## src/rtl/fb_port_arbiter_if.sv

```systemverilog
// Framebuffer port bundle: scanout read channel, frame-writer channel and
// the single-port RAM connection. The arbiter takes the slave view.
interface fb_port_arbiter_if #(
    parameter int AW = 17,
    parameter int DW = 8
) ();
    logic          rd_req;
    logic [AW-1:0] rd_addr;
    logic          rd_gnt;
    logic          rd_valid;
    logic [DW-1:0] rd_data;

    logic          wr_valid;
    logic [AW-1:0] wr_addr;
    logic [DW-1:0] wr_data;
    logic          wr_ready;

    logic          mem_en;
    logic          mem_we;
    logic [AW-1:0] mem_addr;
    logic [DW-1:0] mem_wdata;
    logic [DW-1:0] mem_rdata;

    modport slave (
        input  rd_req, rd_addr, wr_valid, wr_addr, wr_data, mem_rdata,
        output rd_gnt, rd_valid, rd_data, wr_ready,
               mem_en, mem_we, mem_addr, mem_wdata
    );

    modport master (
        output rd_req, rd_addr, wr_valid, wr_addr, wr_data, mem_rdata,
        input  rd_gnt, rd_valid, rd_data, wr_ready,
               mem_en, mem_we, mem_addr, mem_wdata
    );
endinterface

```

## src/rtl/fb_port_arbiter.sv

```systemverilog
// Single-port framebuffer arbiter: scanout reads have strict priority, a
// refused frame writer eventually forces a bounded write burst. RAM-side
// signals are registered; read data returns in grant order at fixed latency.
module fb_port_arbiter #(
    parameter int AW          = 17,
    parameter int DW          = 8,
    parameter int MEM_LAT     = 1,
    parameter int WR_MAX_WAIT = 8,
    parameter int WR_BURST    = 4
) (
    input  logic             i_clk_pixel,
    input  logic             i_rst,
    fb_port_arbiter_if.slave bus,
    output logic             o_burst_active,
    output logic [15:0]      o_starve_events
);
    localparam logic [7:0] MAX_WAIT  = 8'(WR_MAX_WAIT);
    localparam logic [7:0] BURST_LEN = 8'(WR_BURST);

    typedef enum logic {
        ST_READ_PRIO,
        ST_WR_BURST
    } state_t;

    state_t        state, state_next;
    logic [7:0]    wait_cnt, wait_next;
    logic [7:0]    burst_cnt, burst_next;
    logic          force_wr;
    logic          grant_rd, grant_wr;
    logic          starve_hit;

    logic          mem_en_q, mem_we_q;
    logic [AW-1:0] mem_addr_q;
    logic [DW-1:0] mem_wdata_q;
    logic [MEM_LAT:0] rd_pipe;
    logic          rd_valid_q;
    logic [DW-1:0] rd_data_q;
    logic          burst_active_q;
    logic [15:0]   starve_q;

    // Grant selection: forced write first, then read, then opportunistic write.
    // Grants are held off during reset so every output reads 0.
    always_comb begin
        force_wr = (state == ST_WR_BURST) || (wait_cnt == MAX_WAIT);
        grant_wr = !i_rst && bus.wr_valid && (force_wr || !bus.rd_req);
        grant_rd = !i_rst && bus.rd_req && !grant_wr;
    end

    assign bus.rd_gnt   = grant_rd;
    assign bus.wr_ready = grant_wr;

    // Next-state, refusal counter and burst counter.
    always_comb begin
        state_next = state;
        burst_next = burst_cnt;
        starve_hit = 1'b0;
        wait_next  = wait_cnt;

        if (grant_wr || !bus.wr_valid) begin
            wait_next = '0;
        end else if (wait_cnt != MAX_WAIT) begin
            wait_next = wait_cnt + 8'd1;
        end

        case (state)
            ST_READ_PRIO: begin
                if (grant_wr && (wait_cnt == MAX_WAIT)) begin
                    starve_hit = 1'b1;
                    // The forcing grant is burst grant 1; a one-grant burst
                    // is already complete, so the FSM never leaves READ_PRIO.
                    if (BURST_LEN != 8'd1) begin
                        state_next = ST_WR_BURST;
                        burst_next = 8'd1;
                    end
                end
            end
            ST_WR_BURST: begin
                if (!bus.wr_valid) begin
                    state_next = ST_READ_PRIO;
                    burst_next = '0;
                end else if (grant_wr) begin
                    if (burst_cnt + 8'd1 == BURST_LEN) begin
                        state_next = ST_READ_PRIO;
                        burst_next = '0;
                    end else begin
                        burst_next = burst_cnt + 8'd1;
                    end
                end
            end
            default: begin
                state_next = ST_READ_PRIO;
                burst_next = '0;
            end
        endcase
    end

    // FSM state and counters.
    always_ff @(posedge i_clk_pixel) begin
        if (i_rst) begin
            state     <= ST_READ_PRIO;
            wait_cnt  <= '0;
            burst_cnt <= '0;
        end else begin
            state     <= state_next;
            wait_cnt  <= wait_next;
            burst_cnt <= burst_next;
        end
    end

    // RAM command register; address and write data hold when idle.
    always_ff @(posedge i_clk_pixel) begin
        if (i_rst) begin
            mem_en_q    <= 1'b0;
            mem_we_q    <= 1'b0;
            mem_addr_q  <= '0;
            mem_wdata_q <= '0;
        end else begin
            mem_en_q <= grant_rd || grant_wr;
            mem_we_q <= grant_wr;
            if (grant_wr) begin
                mem_addr_q  <= bus.wr_addr;
                mem_wdata_q <= bus.wr_data;
            end else if (grant_rd) begin
                mem_addr_q  <= bus.rd_addr;
            end
        end
    end

    assign bus.mem_en    = mem_en_q;
    assign bus.mem_we    = mem_we_q;
    assign bus.mem_addr  = mem_addr_q;
    assign bus.mem_wdata = mem_wdata_q;

    // Read-return tracking: bit k marks a read whose RAM access is k cycles
    // past issue; the top bit lines up with valid i_mem_rdata.
    always_ff @(posedge i_clk_pixel) begin
        if (i_rst) begin
            rd_pipe    <= '0;
            rd_valid_q <= 1'b0;
            rd_data_q  <= '0;
        end else begin
            rd_pipe    <= {rd_pipe[MEM_LAT-1:0], grant_rd};
            rd_valid_q <= rd_pipe[MEM_LAT];
            if (rd_pipe[MEM_LAT]) begin
                rd_data_q <= bus.mem_rdata;
            end
        end
    end

    assign bus.rd_valid = rd_valid_q;
    assign bus.rd_data  = rd_data_q;

    // Burst flag marks RAM cycles carrying a forced write, so it spans the
    // forcing grant through the last burst write as seen on the memory port.
    always_ff @(posedge i_clk_pixel) begin
        if (i_rst) begin
            burst_active_q <= 1'b0;
        end else begin
            burst_active_q <= grant_wr && force_wr;
        end
    end

    // Saturating count of forced bursts.
    always_ff @(posedge i_clk_pixel) begin
        if (i_rst) begin
            starve_q <= '0;
        end else if (starve_hit && (starve_q != '1)) begin
            starve_q <= starve_q + 16'd1;
        end
    end

    assign o_burst_active  = burst_active_q;
    assign o_starve_events = starve_q;
endmodule

```

## src/flat_wrapper.sv

```systemverilog
// flat-port wrapper written by rule: the top's interface ports become plain ports
module fb_port_arbiter_flat 
#(
    parameter int AW          = 17,
    parameter int DW          = 8,
    parameter int MEM_LAT     = 1,
    parameter int WR_MAX_WAIT = 8,
    parameter int WR_BURST    = 4
)
  (i_clk_pixel, i_rst, o_burst_active, o_starve_events, bus_rd_req, bus_rd_addr, bus_wr_valid, bus_wr_addr, bus_wr_data, bus_mem_rdata, bus_rd_gnt, bus_rd_valid, bus_rd_data, bus_wr_ready, bus_mem_en, bus_mem_we, bus_mem_addr, bus_mem_wdata);
  fb_port_arbiter_if #(.AW(AW), .DW(DW)) bus_i ();
  input  logic i_clk_pixel;
  input  logic i_rst;
  output logic o_burst_active;
  output logic [15:0] o_starve_events;
  input wire logic [$bits(bus_i.rd_req)-1:0] bus_rd_req;
  input wire logic [$bits(bus_i.rd_addr)-1:0] bus_rd_addr;
  input wire logic [$bits(bus_i.wr_valid)-1:0] bus_wr_valid;
  input wire logic [$bits(bus_i.wr_addr)-1:0] bus_wr_addr;
  input wire logic [$bits(bus_i.wr_data)-1:0] bus_wr_data;
  input wire logic [$bits(bus_i.mem_rdata)-1:0] bus_mem_rdata;
  output wire logic [$bits(bus_i.rd_gnt)-1:0] bus_rd_gnt;
  output wire logic [$bits(bus_i.rd_valid)-1:0] bus_rd_valid;
  output wire logic [$bits(bus_i.rd_data)-1:0] bus_rd_data;
  output wire logic [$bits(bus_i.wr_ready)-1:0] bus_wr_ready;
  output wire logic [$bits(bus_i.mem_en)-1:0] bus_mem_en;
  output wire logic [$bits(bus_i.mem_we)-1:0] bus_mem_we;
  output wire logic [$bits(bus_i.mem_addr)-1:0] bus_mem_addr;
  output wire logic [$bits(bus_i.mem_wdata)-1:0] bus_mem_wdata;
  assign bus_i.rd_req = bus_rd_req;
  assign bus_i.rd_addr = bus_rd_addr;
  assign bus_i.wr_valid = bus_wr_valid;
  assign bus_i.wr_addr = bus_wr_addr;
  assign bus_i.wr_data = bus_wr_data;
  assign bus_i.mem_rdata = bus_mem_rdata;
  assign bus_rd_gnt = bus_i.rd_gnt;
  assign bus_rd_valid = bus_i.rd_valid;
  assign bus_rd_data = bus_i.rd_data;
  assign bus_wr_ready = bus_i.wr_ready;
  assign bus_mem_en = bus_i.mem_en;
  assign bus_mem_we = bus_i.mem_we;
  assign bus_mem_addr = bus_i.mem_addr;
  assign bus_mem_wdata = bus_i.mem_wdata;
  fb_port_arbiter #(.AW(AW), .DW(DW), .MEM_LAT(MEM_LAT), .WR_MAX_WAIT(WR_MAX_WAIT), .WR_BURST(WR_BURST)) u_core (.i_clk_pixel(i_clk_pixel), .i_rst(i_rst), .bus(bus_i), .o_burst_active(o_burst_active), .o_starve_events(o_starve_events));
endmodule
```

## config.mk

```make
export PLATFORM = ihp-sg13g2
export DESIGN_NAME = fb_port_arbiter_flat
export DESIGN_NICKNAME = d
export VERILOG_FILES = /design/src/rtl/fb_port_arbiter_if.sv /design/src/rtl/fb_port_arbiter.sv /design/src/flat_wrapper.sv
export SDC_FILE = /design/constraint.sdc
export NUM_CORES = 1
export LEC_CHECK = 0
export ABC_CLOCK_PERIOD_IN_PS = 1310
export BUFFER_PORTS_ARGS = -buffer_cell sg13g2_buf_4
export CAP_MARGIN = 25
export CORE_MARGIN = 25
export CORE_UTILIZATION = 48
export CTS_CLUSTER_DIAMETER = 30
export DETAILED_ROUTE_END_ITERATION = 10
export GPL_ROUTABILITY_DRIVEN = 1
export HOLD_SLACK_MARGIN = 0.05
export PLACE_DENSITY = 0.78
export SLEW_MARGIN = 25
export SYNTH_ARGS = -nofsm -noshare
export SYNTH_HDL_FRONTEND = slang
export SYNTH_SLANG_ARGS = --single-unit
```

## constraint.sdc

```tcl
create_clock -name i_clk_pixel -period 1.31 [get_ports i_clk_pixel]
set_clock_uncertainty 0.2 [all_clocks]
set_input_delay 0.0655 -clock i_clk_pixel [delete_from_list [all_inputs] [get_ports i_clk_pixel]]
set_output_delay 0.0655 -clock i_clk_pixel [all_outputs]
set_load 0.02 [all_outputs]
```

==> qor.csv, run 1 <==
metric;value;unit
synth_cells;384;
grt_pass1_vias;4002;
placed_cells;607;
grt_pass1_wl;30200;um
internal-power;4.40;mW
dp_hpwl;12300;um
dieWidth;167;um
wirelength;22700;um
drive_above_1_share;0.314;
endpoint_kind;register;
rsz0062_at_grt;true;
grt_overflow;0;
via_per_inst;6.05;
final_nets;766;
worstPathRequired;1.32;ns
gr-usage-all-layers;0.0979;
yosysSeqAreaShare;0.538;
vias;4388;
clock_power_share;0.316;
drt_pre_antenna_iters;5;
antenna_cells;0;
synth_area;0.00656;mm2
failed_checks;fanout limit, setup timing;
dr_wl_metal4;2540;um
crit_start;u_core.wait_cnt[6]$_SDFFE_PP0P_;
setup_viol;55;
final_common_cell;buf_4;
swShare;0.186;
first_iter_violations;409;
h-tree-depth;4;
p_switching;1.00;mW
min_from;bus_wr_data[5];
postSynthRegisterBits;72;
period_minus_slack;1.60;ns
seq_power_share;0.570;
avgSynthCellArea;17.1;um2
area_growth;75.1;%
maxSlewHeadroom;0.893;
post-route-util;0.872;
cts.clk_slew.worst_paths;0.04;ns
num_rows;30;
start_util;0.498;
hold_end;u_core.bus.mem_wdata[5]$_SDFFE_PP0P_;
wl_metal3;8140;um
io_buffers;108;
antenna_found_initial;0;
setup_slack;-0.292;ns
finalMaxSlewViolations;0;
powerDensity;471;mW/mm2
tritoncts;built;
fin_crit_sh;1.22;
die_area;0.0279;mm2
synth-main-ff-cell;dfrbpq_1;
ant_nets;0;
cts_root_buf;buf_4;
max_cap_viol_count;0;
cts_buffers;17;
remaining_drc_errors;0;
n_tap_cell;0;
die_h;167;um
stdcell_count;725;
worst_pin_slew;0.268;ns
wl_per_cell;31.3;um
clk_latency;0.34;ns
final_cell_mix;buf_4 (110), tiehi (72), buf_1 (63), dlygate4sd3_1 (59), dfrbpq_1 (59);
min_path_type;primary input to register;
irDropWorstVdd;11.3;mV
rr_worst_depth;8;
drv_fanout;1;
io_pins;109;
worst_ep_arrival_time;1.61;ns
power_leakage;247;nW
wl_metal2;12000;um
ys_warn_count;1;
path_max_fanout;5;
whs_path_depth;4;
cp-start-kind;register;
critPathKind;register to register;
ys_types;34;
r2r_end;u_core.o_starve_events[3]$_SDFFE_PP0P_;
globalplace.congestion;0.575;
combPwrFrac;0.114;
core-area;0.0132;mm2
hold_viol_final;0;
fmax;624;MHz
reg2reg_slack;-0.29;ns
ctsLongestPathBuffers;2;
r2r_start;u_core.wait_cnt[6]$_SDFFE_PP0P_;
status;finished, violations left;
fin_hold_ws;0.0724;ns
cts.sinks;72;
grt_max_degree;17;
[cell families after synthesis]
logic type / share of synthesized area
flops: 0.538
compound gates: 0.136
simple gates: 0.226
buf+inv: 0.0705
mux: 0.0138
xor+xnor: 0.0155
other cells: 0.00111
[timing repair]
item,CTS,global route
setup buffers,9,19
gates cloned,0,0
setup endpoints to repair,47,61
hold buffers,55,5
pin swaps,38,42
endpoints found under the hold margin,68,26
gates resized for setup,58,42
[Yosys cell counts (2+ instances only)]
master,instances,area share
xor2_1,4,0.0088
inv_1,24,0.020
xnor2_1,3,0.0066
nand4_1,6,0.010
nor2_1,22,0.024
nand2_1,51,0.056
o21ai_1,27,0.037
a21oi_1,41,0.057
a221oi_1,17,0.038
buf_8,5,0.018
buf_1,15,0.017
and4_1,5,0.011
nor4_2,3,0.010
nand3b_1,2,0.0039
dfrbpq_1,72,0.54
mux2_1,5,0.014
nand3_1,14,0.019
and3_1,6,0.012
nand2b_1,14,0.019
buf_2,3,0.0041
nor4_1,3,0.0050
and2_1,7,0.0097
nor2b_1,12,0.017
nor3_1,10,0.014
or3_1,2,0.0039
or3_2,3,0.0066
[worst max-delay path: stages (launching register included)]
cell,delay [ns]
dfrbpq_2,0.19
nor4_2,0.18
and3_2,0.20
buf_2,0.09
buf_8,0.08
buf_16,0.07
nand4_1,0.19
o21ai_1,0.17
nand2b_1,0.10
[how the worst max path moves through the flow]
| stage | slack [ns] | to | cells past startpoint |
|---|---|---|---|
| 6_report | -0.29 | u_core.o_starve_events[3]$_SDFFE_PP0P_ | 8 |
| 5_1_grt | -0.37 | u_core.o_starve_events[3]$_SDFFE_PP0P_ | 8 |
| 4_1_cts | -0.16 | bus_rd_gnt | 6 |
| 3_5_place_dp | -0.14 | u_core.o_starve_events[7]$_SDFFE_PP0P_ | 6 |
| 3_3_place_gp | -0.09 | u_core.o_starve_events[4]$_SDFFE_PP0P_ | 6 |
| 2_1_floorplan | -0.03 | u_core.o_starve_events[11]$_SDFFE_PP0P_ | 5 |
[state kept, by name, indices dropped and copies added, names as in the netlist]
register	count
u_core.bus.rd_valid	1
u_core.o_burst_active	1
u_core.o_starve_events	16
u_core.state	1
u_core.bus.mem_we	1
u_core.burst_cnt	8
u_core.bus.mem_en	1
u_core.bus.rd_data	8
u_core.bus.mem_addr	17
u_core.bus.mem_wdata	8
u_core.wait_cnt	8
u_core.rd_pipe	2
[power groups by stage]
stage | combinational [mW] | clock (mW) | sequential, mW
floorplan | 0.125 | 0 | 3.14
global placement | 0.374 | 0 | 3.11
detailed placement | 0.381 | 0 | 3.11
CTS | 0.540 | 1.66 | 3.08
global route | 0.650 | 1.82 | 3.08
finish | 0.615 | 1.71 | 3.08
[routing by layer]
| metal | vias to the layer above | global-route usage | share of wire |
|---|---|---|---|
| Metal5 | - | 0 | 0.0015 |
| Metal1 | 1987 | - | - |
| Metal2 | 2067 | 0.279 | 0.53 |
| Metal4 | 6 | 0.0102 | 0.11 |
| Metal3 | 328 | 0.122 | 0.36 |
[stage by stage]
step                area [um2]  total power [mW]  TNS, ns  setup slack [ns]
floorplan                 7120              3.26  -0.0989           -0.0330
global placement          9010              3.48   -0.570           -0.0870
detailed placement        9010              3.49    -1.59            -0.139
CTS                      11000              5.27    -3.41            -0.158
global route             11500              5.55   -13.30            -0.374
finish                   11500              5.41    -9.62            -0.292
[cell type report]
class	instances	area [um2]
inverters	25	149
clock buffers	24	443
multi-input cells	261	2760
fillers	363	1690
repair buffers	263	4020
tie cells	72	523
clock inverters	8	43.5
flip-flops and latches	72	3550
(Power assumes the default switching activity.)
==> run 2, diff against run 1 <==
--- a/config.mk
+++ b/config.mk
@@ -7,7 +7,7 @@
 export LEC_CHECK = 0
 export ABC_CLOCK_PERIOD_IN_PS = 1310
 export BUFFER_PORTS_ARGS = -buffer_cell sg13g2_buf_4
-export CAP_MARGIN = 25
+export CAP_MARGIN = 20
 export CORE_MARGIN = 25
 export CORE_UTILIZATION = 48
 export CTS_CLUSTER_DIAMETER = 30
@@ -15,6 +15,7 @@
 export GPL_ROUTABILITY_DRIVEN = 1
 export HOLD_SLACK_MARGIN = 0.05
 export PLACE_DENSITY = 0.78
+export REMOVE_ABC_BUFFERS = 1
 export SLEW_MARGIN = 25
 export SYNTH_ARGS = -nofsm -noshare
 export SYNTH_HDL_FRONTEND = slang
==> constraint.sdc (replaced) <==
create_clock -name i_clk_pixel -period 1.31 [get_ports i_clk_pixel]
set_clock_uncertainty 0.2 [all_clocks]
set_input_delay 0.0655 -clock i_clk_pixel [delete_from_list [all_inputs] [get_ports i_clk_pixel]]
set_output_delay 0.0655 -clock i_clk_pixel [all_outputs]
set_load 0.05 [all_outputs]
==> run 2 against run 1 <==
  * The flow still finishes with violations (fanout limit, setup timing)
  * Register-to-register slack better by 0.02 ns
  * Wire length is 3.6% higher
  * Core utilization is 0.15 points higher
  * Fmax is 1.3% higher
  * Die area stayed put
  * Combinational power is 14% higher
  * Final area is 0.17% higher
  * Clock-buffer cell count is 7 lower
  * Flip-flop and latch count stayed put
  * Critical path type unchanged
  * Largest cell class unchanged
==> qor.csv, run 2 (same netlist as run 1, synthesis figures left out) <==
metric;value;unit
wl_per_cell;32.8;um
setup_slack;-0.271;ns
worst_ep_arrival_time;1.60;ns
ant_nets;0;
cts_root_buf;buf_4;
cts_buffers;17;
failed_checks;fanout limit, setup timing;
die_area;0.0279;mm2
die_h;167;um
first_iter_violations;479;
power_leakage;251;nW
dieWidth;167;um
maxSlewHeadroom;0.902;
period_minus_slack;1.58;ns
dr_wl_metal4;1970;um
final_area;0.0115;mm2
n_tap_cell;0;
start_util;0.498;
wirelength;23500;um
fmax;633;MHz
critPathKind;register to register;
grt_overflow;0;
io_buffers;108;
ctsLongestPathBuffers;2;
path_max_fanout;3;
status;finished, violations left;
grt_max_degree;17;
final_nets;766;
endpoint_kind;register;
powerDensity;470;mW/mm2
dpl_cell_area;0.00900;mm2
rsz0062_at_grt;true;
vias;4448;
gr-usage-all-layers;0.0954;
antenna_found_initial;0;
irDropWorstVdd;7.43;mV
largest_reg_flops;17;
seq_area;0.00353;mm2
area_growth;75.4;%
cts.clk_slew.worst_paths;0.03;ns
cp-start-kind;register;
drv_fanout;1;
remaining_drc_errors;0;
io_pins;109;
core-area;0.0132;mm2
cts.sinks;72;
tritoncts;built;
globalplace.congestion;0.539;
fillers;344;
hold_viol_final;0;
finalMaxSlewViolations;0;
setup_viol;50;
antenna_cells;0;
drive_above_1_share;0.306;
tns;-7.05;ns
min_path_type;primary input to register;
drt_pre_antenna_iters;5;
fin_crit_sh;1.21;
clk_latency;0.34;ns
h-tree-depth;4;
grt_pass1_wl;29800;um
num_rows;30;
worst_pin_slew;0.245;ns
final_cell_mix;buf_4 (112), tiehi (72), dfrbpq_1 (70), dlygate4sd3_1 (60), buf_1 (57);
worstPathRequired;1.33;ns
multi_input_area;0.00279;mm2
final_common_cell;buf_4;
wl_metal2;13100;um
grt_pass1_vias;4026;
dp_hpwl;11900;um
via_per_inst;6.19;
wl_metal3;8490;um
max_cap_viol_count;0;
post-route-util;0.874;
## run 2: repair_timing
| action | in CTS | in global routing |
|---|---|---|
| hold buffers | 53 | 8 |
| endpoints found under the hold margin | 62 | 22 |
| pin swaps | 56 | 40 |
| setup buffers | 16 | 14 |
| resized for setup | 56 | 53 |
| setup endpoints to repair | 42 | 60 |
## run 2: area by class of cell
cell class | instances | area share
Multi-Input combinational cell | 261 | 0.243
Sequential cell | 72 | 0.307
Tie cell | 72 | 0.0454
Clock buffer | 17 | 0.0341
Inverter | 25 | 0.0129
Clock inverter | 8 | 0.00378
Timing Repair Buffer | 263 | 0.354
## run 2: power breakdown
group,internal [mW],switching (mW)
clock network,0.940,0.691
logic,0.351,0.350
registers,3.05,0.0292
total,4.34,1.07
## run 2: path summary, 6_finish.rpt
path | startpoint | endpoint | slack, ns | cells past startpoint
setup / recovery | u_core.wait_cnt[0]$_SDFFE_PP0P_ | u_core.o_starve_events[2]$_SDFFE_PP0P_ | -0.27 | 9
setup reg to reg | u_core.wait_cnt[0]$_SDFFE_PP0P_ | u_core.o_starve_events[2]$_SDFFE_PP0P_ | -0.27 | 9
hold / removal | i_rst | u_core.bus.mem_wdata[4]$_SDFFE_PP0P_ | 0.06 | 6
hold reg to reg | u_core.rd_pipe[0]$_SDFF_PP0_ | u_core.rd_pipe[1]$_SDFF_PP0_ | 0.09 | 1
## run 2: worst max-delay path, cell delays in order (launching register included)
cell      delay (ns)
dfrbpq_2        0.19
nor4_2          0.15
and3_2          0.20
buf_8           0.09
buf_16          0.07
buf_2           0.07
buf_8           0.07
nand3_1         0.15
o21ai_1         0.18
nand2b_1        0.09
## run 2: routing by layer
layer	up-vias	GRT usage	part of all wire
Metal2	2175	0.274	0.55
Metal5	-	0	0.00013
Metal3	291	0.120	0.36
Metal4	2	0.00587	0.084
Metal1	1980	-	-
## run 2: per-stage QoR
stage,cells,power [mW],setup WS [ns],hold WS (ns)
after floorplan,430,3.31,-0.392,-0.0818
after global placement,612,3.55,-0.0610,0.0259
after detailed placement,612,3.56,-0.147,0.0312
after CTS,706,5.26,-0.196,0.0621
after global routing,718,5.55,-0.309,0.0586
final,718,5.41,-0.271,0.0577
